--- config.mk ---
export PLATFORM = asap7
export DESIGN_NAME = encrypt_function_1
export DESIGN_NICKNAME = d
export VERILOG_FILES = /design/src/rtl/crypt_pkg.sv /design/src/rtl/lfsr11.sv /design/src/rtl/encrypt_function_1.sv
export SDC_FILE = /design/constraint.sdc
export NUM_CORES = 1
export LEC_CHECK = 0
export CAP_MARGIN = 20
export CORE_ASPECT_RATIO = 1.1
export CORE_UTILIZATION = 45
export CORNER = BC
export CTS_BUF_LIST = BUFx2_ASAP7_75t_R
export DETAILED_ROUTE_END_ITERATION = 8
export DONT_BUFFER_PORTS = 1
export GPL_TIMING_DRIVEN = 0
export PLACE_DENSITY = 0.67
export RECOVER_POWER = 25
export SKIP_LAST_GASP = 1
export SYNTH_ARGS = -nofsm -noshare
export SYNTH_HDL_FRONTEND = slang
export SYNTH_SLANG_ARGS = --single-unit
--- constraint.sdc ---
# times in ps, capacitances in fF
create_clock -name Clk -period 528 [get_ports Clk]
set_input_delay 26.4 -clock Clk [delete_from_list [all_inputs] [get_ports Clk]]
set_output_delay 26.4 -clock Clk [all_outputs]
set_load 0.5 [all_outputs]
--- src/rtl/crypt_pkg.sv ---
// Shared widths, packet layout, mask function and LFSR taps for the function-1 cipher pair.
// encrypt_function_1 and decrypt_function_1 both import this package.
package crypt_pkg;

  localparam int unsigned PT_W  = 60;
  localparam int unsigned KEY_W = 11;
  localparam int unsigned CT_W  = 61;
  localparam int unsigned TAG_W = 6;
  localparam int unsigned PKT_W = 78;

  // Fibonacci taps: feedback bit = s[LFSR_TAP_HI] ^ s[LFSR_TAP_LO]
  localparam int unsigned LFSR_TAP_HI = 10;
  localparam int unsigned LFSR_TAP_LO = 8;

  typedef struct packed {
    logic [PT_W-1:0]  x;
    logic [KEY_W-1:0] key;
  } s1_t;

  typedef struct packed {
    logic [CT_W-1:0]  y;
    logic [KEY_W-1:0] key;
    logic [TAG_W-1:0] func_id;
  } pkt_t;

  // 60-bit mask built from the 11-bit key, low segment first.
  function automatic logic [PT_W-1:0] mask_f1(input logic [KEY_W-1:0] r);
    return {r[4:0], ~r, r, ~r, ~r, r};
  endfunction

  function automatic logic [KEY_W-1:0] lfsr_step(input logic [KEY_W-1:0] s);
    return {s[KEY_W-2:0], s[LFSR_TAP_HI] ^ s[LFSR_TAP_LO]};
  endfunction

endpackage

--- src/rtl/lfsr11.sv ---
// 11-bit maximal-length Fibonacci LFSR with synchronous reset and optional load.
// Priority: Rst > load > adv; a zero state or zero load value falls back to SEED.
module lfsr11
  import crypt_pkg::*;
#(
  parameter logic [KEY_W-1:0] SEED = 11'h001
) (
  input  logic             Clk,
  input  logic             Rst,
  input  logic             adv,
  input  logic             load,
  input  logic [KEY_W-1:0] load_val,
  output logic [KEY_W-1:0] state
);

  logic [KEY_W-1:0] state_q, state_d;

  always_comb begin
    state_d = state_q;
    if (load) begin
      state_d = (load_val == '0) ? SEED : load_val;
    end else if (state_q == '0) begin
      // All-zero is a lock-up state; recover regardless of adv.
      state_d = SEED;
    end else if (adv) begin
      state_d = lfsr_step(state_q);
    end
  end

  always_ff @(posedge Clk) begin
    if (Rst) begin
      state_q <= SEED;
    end else begin
      state_q <= state_d;
    end
  end

  assign state = state_q;

endmodule

--- src/rtl/encrypt_function_1.sv ---
// Two-stage valid/ready encryption pipeline: y = x + mask_f1(key), packet {y, key, FUNC_ID}.
// Optional ENC1_SEED_LOAD_EN adds seed_load/seed_value for reloading the key LFSR.
module encrypt_function_1
  import crypt_pkg::*;
#(
  parameter logic [KEY_W-1:0] SEED    = 11'h001,
  parameter logic [TAG_W-1:0] FUNC_ID = 6'd1
) (
  input  logic             Clk,
  input  logic             Rst,
`ifdef ENC1_SEED_LOAD_EN
  input  logic             seed_load,
  input  logic [KEY_W-1:0] seed_value,
`endif
  input  logic             in_valid,
  output logic             in_ready,
  input  logic [PT_W-1:0]  in_data,
  output logic             out_valid,
  input  logic             out_ready,
  output logic [PKT_W-1:0] out_data
);

  logic             s1_valid_q, s1_valid_d;
  s1_t              s1_q, s1_d;
  logic             out_valid_q, out_valid_d;
  pkt_t             pkt_q, pkt_d;
  logic             s1_adv, s2_adv, accept;
  logic [KEY_W-1:0] key;
  logic             lfsr_load;
  logic [KEY_W-1:0] lfsr_load_val;
  logic [CT_W-1:0]  y;

`ifdef ENC1_SEED_LOAD_EN
  assign lfsr_load     = seed_load;
  assign lfsr_load_val = seed_value;
`else
  assign lfsr_load     = 1'b0;
  assign lfsr_load_val = SEED;
`endif

  assign s2_adv   = !out_valid_q || out_ready;
  assign s1_adv   = !s1_valid_q || s2_adv;
  assign in_ready = s1_adv;
  assign accept   = in_valid && s1_adv;

  // Key for an accepted beat is the pre-advance (and pre-load) state.
  lfsr11 #(
    .SEED(SEED)
  ) u_lfsr (
    .Clk     (Clk),
    .Rst     (Rst),
    .adv     (accept),
    .load    (lfsr_load),
    .load_val(lfsr_load_val),
    .state   (key)
  );

  // 61-bit sum keeps the carry so the decoder can subtract exactly.
  assign y = {1'b0, s1_q.x} + {1'b0, mask_f1(s1_q.key)};

  always_comb begin
    s1_valid_d  = s1_valid_q;
    s1_d        = s1_q;
    out_valid_d = out_valid_q;
    pkt_d       = pkt_q;
    if (s1_adv) begin
      s1_valid_d = in_valid;
      if (accept) begin
        s1_d.x   = in_data;
        s1_d.key = key;
      end
    end
    if (s2_adv) begin
      out_valid_d = s1_valid_q;
      if (s1_valid_q) begin
        pkt_d.y       = y;
        pkt_d.key     = s1_q.key;
        pkt_d.func_id = FUNC_ID;
      end
    end
  end

  always_ff @(posedge Clk) begin
    if (Rst) begin
      s1_valid_q  <= 1'b0;
      s1_q        <= '0;
      out_valid_q <= 1'b0;
      pkt_q       <= '0;
    end else begin
      s1_valid_q  <= s1_valid_d;
      s1_q        <= s1_d;
      out_valid_q <= out_valid_d;
      pkt_q       <= pkt_d;
    end
  end

  assign out_valid = out_valid_q;
  assign out_data  = pkt_q;

endmodule

==> results.yml, run 1 <==
grt:
  overflow: 0
  grt_pass1_wl_um: 7725
  grt_use_total_pct: 13.53
  grt_pass1_vias: 13300
  grt_max_degree: 18
worst_hold_path:
  min_from: "in_valid"
  worstHoldEndpoint: "s1_q[5]"
  whs_path_depth: 4
  min_path_type: "in2reg"
yosys:
  synth-main-ff-cell: "DFFHQNx1"
  syn_inst: 1406
  yosysTopAreaCellShare_pct: 26.44
  synth_seq_cells: 157
  synth_warnings: 1
  post_synth_num_cell_types: 50
  synth_seq_area_share_pct: 26.44
  synth_area_um2: 173.2
  synth.area.top_cells: "DFFHQNx1 (26%), OA211x2 (10%), NAND2x1 (6.4%)"
  synth_top_area_cell: "DFFHQNx1"
  synth.avg_cell_area_um2: 0.1232
  synth_most_common_cell: "DFFHQNx1"
  async_flop_share_pct: 0
  yosys-top-cells-count: "DFFHQNx1 (157), OA211x2 (152), INVx1 (148), NAND2x1 (126), AO21x1 (94)"
setup_path:
  slowest_delay_ps: 66
  arrival_ps: 449
  path_max_fanout: 10
  slowest_stage: "DFFHQNx1"
  crit_type: "reg2reg"
  worstPathCellList: "BUFx4f, BUFx4f, NOR2x1, FAx1, OA21x2, OAI22x1, AND5x1, OA21x2, OA211x2, OR4x1, AO221x1, XNOR2x1, AOI21x1"
  cp-end-kind: "flip-flop"
  r2r_slack_ps: 137
  critPathLaunchType: "flip-flop"
  crit_required_ps: 586
  cpLargestDelayFamily: "compound AO/OA/AOI/OAI gates"
  path_buf_inv: 2
  reg2reg_from: "s1_q[0]"
  reg2regPathDepth: 13
  worstSetupStartpoint: "s1_q[0]"
  r2r-end: "out_data[71]"
placement:
  io_buffers: 0
  post-dp-hpwl_um: 4108
  place_inst: 1560
  gp_congestion: 0.6481
route:
  drc: 0
  ant_nets: 0
  route.m4.wl_um: 655
  wl_per_cell_um: 2.886
  drt-initial-drc-count: 362
  route.m3.wl_um: 2619
  avgViaCountPerCell: 8.181
  dr_total_vias: 15020
  m2Wirelength_um: 1860
  drt-total-wl_um: 5298
  drt_pass1_iterations: 4
timing:
  rsz0062_at_grt: "false"
  slew_headroom_pct: 77.80
  maxSlewViolCount: 0
  setup-violations-final: 0
  period_minus_slack_ps: 391.3
  skew_ps: 8.748
  whs_ps: 6.773
  worst_pin_slew_ps: 71.05
  max_freq_ghz: 2.556
  fin_crit_sh_pct: 74.10
  setup_tns_ps: 0
  final_hold_viol_count: 0
finish:
  final_nets: 1738
  final_util_pct: 52.98
  n_fill_cell: 1986
  drive_above_1_share_pct: 50.77
  fin_cells: 1836
  areaGrowthSynthToFinish_pct: 15.41
  diodes: 0
floorplanning:
  initial_core_util_pct: 45.91
  num_rows: 75
  coreArea_um2: 377.3
  fp.dieH_um: 22.57
  boundaryPins: 144
  die_area_um2: 467.4
  die_x_um: 20.70
pwr:
  power.density_mw_per_mm2: 7049
  p_leak_nw: 130.6
  ir_drop_mv: 1.938
clock_tree:
  clk_latency_ps: 73
  clockRootBuffer: "BUFx2"
  ctsHoldBuffers: 242
  cts_buffer_depth: 2
  postCtsSetupBuffers: 0
  cts.repair.resized: 0
  cts.sink_count: 157
  cts_tree: "built"
  cts-buffers-inserted: 17
  clk_pin_slew_worst_paths_ps: 42
  cts_max_level: 4
status:
  status: "completed"
flow_run:
  drv_cap: 0
flip-flops by register name, indices dropped and copies added, names as in the netlist:
register      count
out_data         73
out_valid         1
s1_q             71
s1_valid_q        1
u_lfsr.state     11
through the flow:
| stage | cell area [um^2] | total power [mW] | worst slack [ps] |
|---|---|---|---|
| 2_1_floorplan | 173.4 | 1.011 | 197.7 |
| 3_3_place_gp | 177.7 | 1.082 | 152.7 |
| 3_5_place_dp | 177.7 | 1.085 | 150.7 |
| 4_1_cts | 199.7 | 1.402 | 143.6 |
| 5_1_grt | 199.9 | 1.446 | 132.7 |
| 6_report | 199.9 | 1.409 | 136.7 |
tightest hold or removal path: stages:
cell	delay [ps]
BUFx2	13
AND2x2	21
OA21x2	20
OA21x2	11
cells by family (layout without fill, tap and decap cells):
logic type	after synthesis	in the layout	synth area share (%)
compound gates	445	445	30.24
xor+xnor	113	113	10.57
fa+ha+maj	28	28	2.164
buf+inv	248	524	8.663
flops	157	157	26.44
other cells	1	5	0.02526
simple gates	414	414	21.90
routing by layer:
metal / GRT usage [%] / vias up / share of wire [%]
M6: 0 / 0 / 0.038
M4: 4.077 / 150 / 12
M5: 3.136 / 4 / 3.0
M3: 28.46 / 1209 / 49
M1: - / 5451 / -
M7: 0 / - / 0
M2: 29.95 / 8207 / 35
cell type report:
class / instances / area [um^2] / share of cell area (%)
Sequential cell: 157 / 45.78 / 22.91
Clock inverter: 15 / 3.106 / 1.554
Tap cell: 150 / 4.374 / 2.188
Tie cell: 5 / 0.2187 / 0.1094
Multi-Input combinational cell: 1000 / 112.4 / 56.22
Buffer: 98 / 8.413 / 4.209
Timing Repair Buffer: 244 / 17.79 / 8.900
Inverter: 150 / 6.590 / 3.297
Clock buffer: 17 / 1.239 / 0.6201
worst max path at each step:
| stage | cells past startpoint | endpoint | slack (ps) |
|---|---|---|---|
| CTS | 13 | out_data[71] | 144 |
| global placement | 13 | out_data[71] | 153 |
| floorplan | 13 | out_data[65] | 198 |
| finish | 13 | out_data[71] | 137 |
| detailed placement | 13 | out_data[71] | 151 |
| global route | 13 | out_data[71] | 133 |
power by group:
group	switching (mW)	leakage, nW	internal [mW]
sequential	0.0316	25.3	0.491
clock	0.213	2.19	0.0758
combinational	0.294	103	0.303
total	0.538	131	0.871
cell usage in the layout, fill, tap and decap left out, types with 12 or more instances in the layout:
| master | n |
|---|---|
| NAND2x1 | 126 |
| OAI21x1 | 17 |
| AND2x2 | 89 |
| OA21x2 | 56 |
| AO21x1 | 94 |
| OA211x2 | 152 |
| INVx1 | 148 |
| AO221x1 | 26 |
| NOR2x1 | 32 |
| OR2x2 | 28 |
| DFFHQNx1 | 157 |
| OR4x1 | 12 |
| MAJx2 | 27 |
| XOR2x2 | 38 |
| AND3x1 | 45 |
| OR3x1 | 27 |
| XNOR2x2 | 62 |
| AOI21x1 | 30 |
| AND4x1 | 38 |
| BUFx2 | 334 |
No activity file was read; power rests on OpenSTA's default activity.
==> inputs of run 2 (changes only) <==
Clock period 528 ps to 374 ps, I/O delays scaled along.
==> run 2 against run 1 <==
  * Hold slack worse by 1.6 ps
  * Sequential cell count unchanged
  * Register-to-register slack got worse by 130 ps
  * Clock skew fell by 0.18 ps
  * Non-clock buffer count rose by 63
  * Critical path type unchanged
  * Largest cell class unchanged
==> results.yml, run 2 (synthesized netlist as in run 1, its figures left out) <==
timing:
  setup_tns_ps: 0
  skew_ps: 8.568
  max_freq_ghz: 2.721
  final_hold_viol_count: 0
  rsz0062_at_grt: "false"
  maxSlewViolCount: 0
  slew_headroom_pct: 77.62
  worst_pin_slew_ps: 71.63
  period_minus_slack_ps: 367.5
  fin_crit_sh_pct: 98.26
  setup-violations-final: 0
  whs_ps: 5.194
route:
  drt-total-wl_um: 5401
  route.m3.wl_um: 2704
  drt_pass1_iterations: 4
  wl_per_cell_um: 2.844
  ant_nets: 0
  drt-initial-drc-count: 387
  route.m4.wl_um: 653
  dr_total_vias: 15320
  m2Wirelength_um: 1891
  avgViaCountPerCell: 8.067
  drc: 0
pwr:
  power.density_mw_per_mm2: 9819
  p_leak_nw: 133.5
  ir_drop_mv: 2.749
flow_run:
  drv_cap: 0
floorplanning:
  num_rows: 75
  die_x_um: 20.70
  coreArea_um2: 377.3
  fp.dieH_um: 22.57
  boundaryPins: 144
  initial_core_util_pct: 45.91
  die_area_um2: 467.4
grt:
  grt_max_degree: 18
  grt_pass1_wl_um: 7807
  grt_pass1_vias: 13430
  grt_use_total_pct: 13.69
  overflow: 0
placement:
  placed_area_um2: 177.7
  place_inst: 1560
  io_buffers: 0
  gp_congestion: 0.6481
  post-dp-hpwl_um: 4108
finish:
  largest_reg_flops: 73
  n_fill_cell: 1981
  drive_above_1_share_pct: 52.60
  final_cell_mix: "BUFx2 (396), DFFHQNx1 (156), OA211x2 (152), INVx1 (148), NAND2x1 (126)"
  diodes: 0
  areaGrowthSynthToFinish_pct: 18.08
  fin_cells: 1899
  final_common_cell: "BUFx2"
  final_nets: 1801
  final_util_pct: 54.20
  fin_area_um2: 204.5
clock_tree:
  cts.sink_count: 157
  clockRootBuffer: "BUFx2"
  cts_buffer_depth: 2
  cts_tree: "built"
  cts-buffers-inserted: 17
  clk_pin_slew_worst_paths_ps: 41
  clk_latency_ps: 72
  cts_max_level: 4
setup_path:
  arrival_ps: 425
  r2r_slack_ps: 7
  reg2reg_from: "s1_q[0]"
  cp-end-kind: "flip-flop"
  worstSetupStartpoint: "s1_q[0]"
  crit_required_ps: 432
  path_max_fanout: 10
  endpoint: "out_data[71]"
  reg2regPathDepth: 13
  crit_type: "reg2reg"
  critPathLaunchType: "flip-flop"
  r2r-end: "out_data[71]"
status:
  status: "completed"
worst_hold_path:
  min_path_type: "in2reg"
  whs_path_depth: 5
## run 2: cell count changes in the layout (fill, tap and decap cells not counted), sizes merged
cell,delta
BUF,+63
## run 2: final cells by class
cell class	count	area (um^2)	share of cell area [%]
multi-input combinational	1000	112.4	54.94
sequential	157	45.80	22.40
timing repair buffer	307	22.39	10.95
buffer	98	8.413	4.114
inverter	150	6.590	3.223
tap	150	4.374	2.139
clock inverter	15	3.106	1.519
clock buffer	17	1.239	0.6061
tie	5	0.2187	0.1070
## run 2: worst min-delay path by stage
stage	slack, ps	start	end
4_1_cts	0.007	in_data[29]	s1_q[40]
5_1_grt	0.03	in_data[50]	s1_q[61]
6_report	5	in_data[41]	s1_q[52]
3_5_place_dp	30	in_data[9]	s1_q[20]
2_1_floorplan	30	in_data[0]	s1_q[11]
3_3_place_gp	30	in_data[35]	s1_q[46]
## run 2: per-stage QoR
step / power [mW] / worst slack (ps)
2_1_floorplan: 1.428 / 43.72
4_1_cts: 1.992 / 13.22
5_1_grt: 2.059 / 2.108
3_3_place_gp: 1.528 / -1.333
3_5_place_dp: 1.532 / -3.287
6_report: 2.008 / 6.504
## run 2: critical path, cell delays in order (launching register included)
cell and delay [ps]:
DFFHQNx2 49, BUFx4f 23, BUFx4f 24, NOR2x1 15, FAx1 25, OA21x2 21, OAI22x1 14, AND5x1 30
OA21x2 25, OA211x2 25, OR4x1 38, AO221x1 29, XNOR2x1 19, AOI21x1 10
## run 2: power by group
part,switching [mW],leakage (nW),internal (mW)
sequential,0.0440,25.3,0.694
clock,0.300,2.19,0.107
combinational,0.421,106,0.442
total,0.765,134,1.24
## run 2: what timing repair did
item	CTS	global route
setup buffers	1	0
gates resized for setup	1	0
hold buffers	282	24
hold endpoints to repair	90	24
setup endpoints to repair	2	0
## run 2: layer usage
metal,track usage (%),share of wire (%),up-vias
M1,-,-,5578
M2,30.13,35,8411
M3,29.07,50,1184
M4,4.077,12,145
M5,3.057,2.8,2
M6,0,0,0
M7,0,0,-
==> inputs of run 3 (changes only) <==
Settings changed: CAP_MARGIN 20 to 10, RECOVER_POWER 25 to 50.
==> run 3 against run 2 <==
  * Sequential cell count did not move
  * Sequential share of layout area about the same
  * Setup slack lost 1.6 ps
  * Sequential power barely moved
  * Combinational power barely moved
  * Clock power is essentially flat
  * First-iteration DRC count rose by 4.1%
  * Non-clock buffer count unchanged
  * Die area unchanged
  * Routed wire length is 0.17% lower
  * Critical path type unchanged
==> results.yml, run 3 (synthesized netlist as in run 1, its figures left out) <==
status:
  status: "completed"
setup_path:
  arrival_ps: 426
  critPathLaunchType: "flip-flop"
  crit_type: "reg2reg"
  cp-end-kind: "flip-flop"
  path_max_fanout: 10
  r2r_slack_ps: 5
  slowest_stage: "DFFHQNx2"
  cpLargestDelayFamily: "compound AO/OA/AOI/OAI gates"
  worstPathCellList: "BUFx4f, BUFx4f, NOR2x1, FAx1, OA21x2, OAI22x1, AND5x1, OA21x2, OA211x2, OR4x1, AO221x1, XNOR2x1, AOI21x1"
  path_buf_inv: 2
  crit_required_ps: 431
  slowest_delay_ps: 49
floorplanning:
  fp.dieH_um: 22.57
  coreArea_um2: 377.3
  die_x_um: 20.70
  die_area_um2: 467.4
  boundaryPins: 144
  initial_core_util_pct: 45.91
  num_rows: 75
grt:
  overflow: 0
  grt_pass1_wl_um: 7807
  grt_max_degree: 18
  grt_pass1_vias: 13430
  grt_use_total_pct: 13.69
clock_tree:
  cts_max_level: 4
  cts-buffers-inserted: 17
  cts_buffer_depth: 2
  cts.sink_count: 157
  clk_pin_slew_worst_paths_ps: 42
  clk_latency_ps: 73
  cts_tree: "built"
  clockRootBuffer: "BUFx2"
placement:
  gp_congestion: 0.6481
  post-dp-hpwl_um: 4108
  placed_area_um2: 177.7
  io_buffers: 0
pwr:
  p_leak_nw: 133.4
  power.density_mw_per_mm2: 9816
  ir_drop_mv: 2.751
timing:
  fin_crit_sh_pct: 98.70
  maxSlewViolCount: 0
  final_hold_viol_count: 0
  worst_pin_slew_ps: 70.89
  period_minus_slack_ps: 369.1
  setup-violations-final: 0
  rsz0062_at_grt: "false"
  max_freq_ghz: 2.709
  setup_tns_ps: 0
  skew_ps: 9.163
  slew_headroom_pct: 77.85
finish:
  final_util_pct: 54.19
  final_common_cell: "BUFx2"
  final_nets: 1801
  final_cell_mix: "BUFx2 (397), DFFHQNx1 (156), OA211x2 (152), INVx1 (148), NAND2x1 (126)"
  drive_above_1_share_pct: 52.60
  largest_reg_flops: 73
  diodes: 0
  areaGrowthSynthToFinish_pct: 18.05
  fin_area_um2: 204.4
route:
  dr_total_vias: 15310
  route.m4.wl_um: 644
  drc: 0
  drt_pass1_iterations: 7
  drt-initial-drc-count: 403
  wl_per_cell_um: 2.839
  route.m3.wl_um: 2700
  ant_nets: 0
  drt-total-wl_um: 5392
  avgViaCountPerCell: 8.062
  m2Wirelength_um: 1893
flow_run:
  drv_cap: 0
worst_hold_path:
  min_path_type: "in2reg"
## run 3: cell types whose count changed in the layout (fill, tap and decap cells not counted)
cell    before  now
BUFx2      396  397
BUFx4f       7    6
## run 3: repair_timing
action | CTS | global route
endpoints found under the hold margin | 90 | 24
resized for setup | 1 | 0
endpoints found under the setup margin | 2 | 0
setup buffers | 1 | 0
hold buffers | 282 | 24
## run 3: routing by layer
| layer | up-vias | global-route usage (%) | share of wire, % |
|---|---|---|---|
| M5 | 2 | 3.057 | 2.8 |
| M4 | 128 | 4.077 | 12 |
| M2 | 8415 | 30.13 | 35 |
| M6 | 0 | 0 | 0.037 |
| M1 | 5577 | - | - |
| M7 | - | 0 | 0 |
| M3 | 1187 | 29.07 | 50 |
## run 3: final timing paths
path	cells after the start	from	to
worst max-delay path	13	s1_q[0]	out_data[71]
worst min-delay path	5	in_data[41]	s1_q[52]
worst max register to register	13	s1_q[0]	out_data[71]
worst min register to register	1	u_lfsr.state[7]	u_lfsr.state[7]
## run 3: worst min-delay path, delay by kind of cell
kind | cells | cell delay [ps]
AOI/OAI and AO/OA | 1 | 22
buffers and inverters | 3 | 36
and+or+nand+nor | 1 | 15
## run 3: area by class of cell
type,count,area (um^2)
Clock inverter,15,3.106
Tap cell,150,4.374
Clock buffer,17,1.239
Multi-Input combinational cell,1000,112.4
Tie cell,5,0.2187
Inverter,150,6.590
Sequential cell,157,45.80
Buffer,98,8.369
Fill cell,1983,172.8
Timing Repair Buffer,307,22.39
## run 3: report_power, final
| group | leakage, nW | internal (mW) | total [mW] | switching (mW) |
|---|---|---|---|---|
| Combinational | 106 | 0.441 | 0.862 | 0.421 |
| Clock | 2.19 | 0.107 | 0.407 | 0.300 |
| Sequential | 25.3 | 0.694 | 0.738 | 0.0440 |
| Total | 133 | 1.24 | 2.01 | 0.764 |
## run 3: stage by stage
stage	worst slack (ps)	instances	power, mW	hold WS (ps)
floorplan	43.72	1410	1.428	29.78
global placement	-1.333	1560	1.528	29.85
detailed placement	-3.287	1560	1.532	29.94
CTS	13.22	1875	1.992	0.006856
global route	2.108	1899	2.059	0.03048
finish	4.864	1899	2.007	5.075
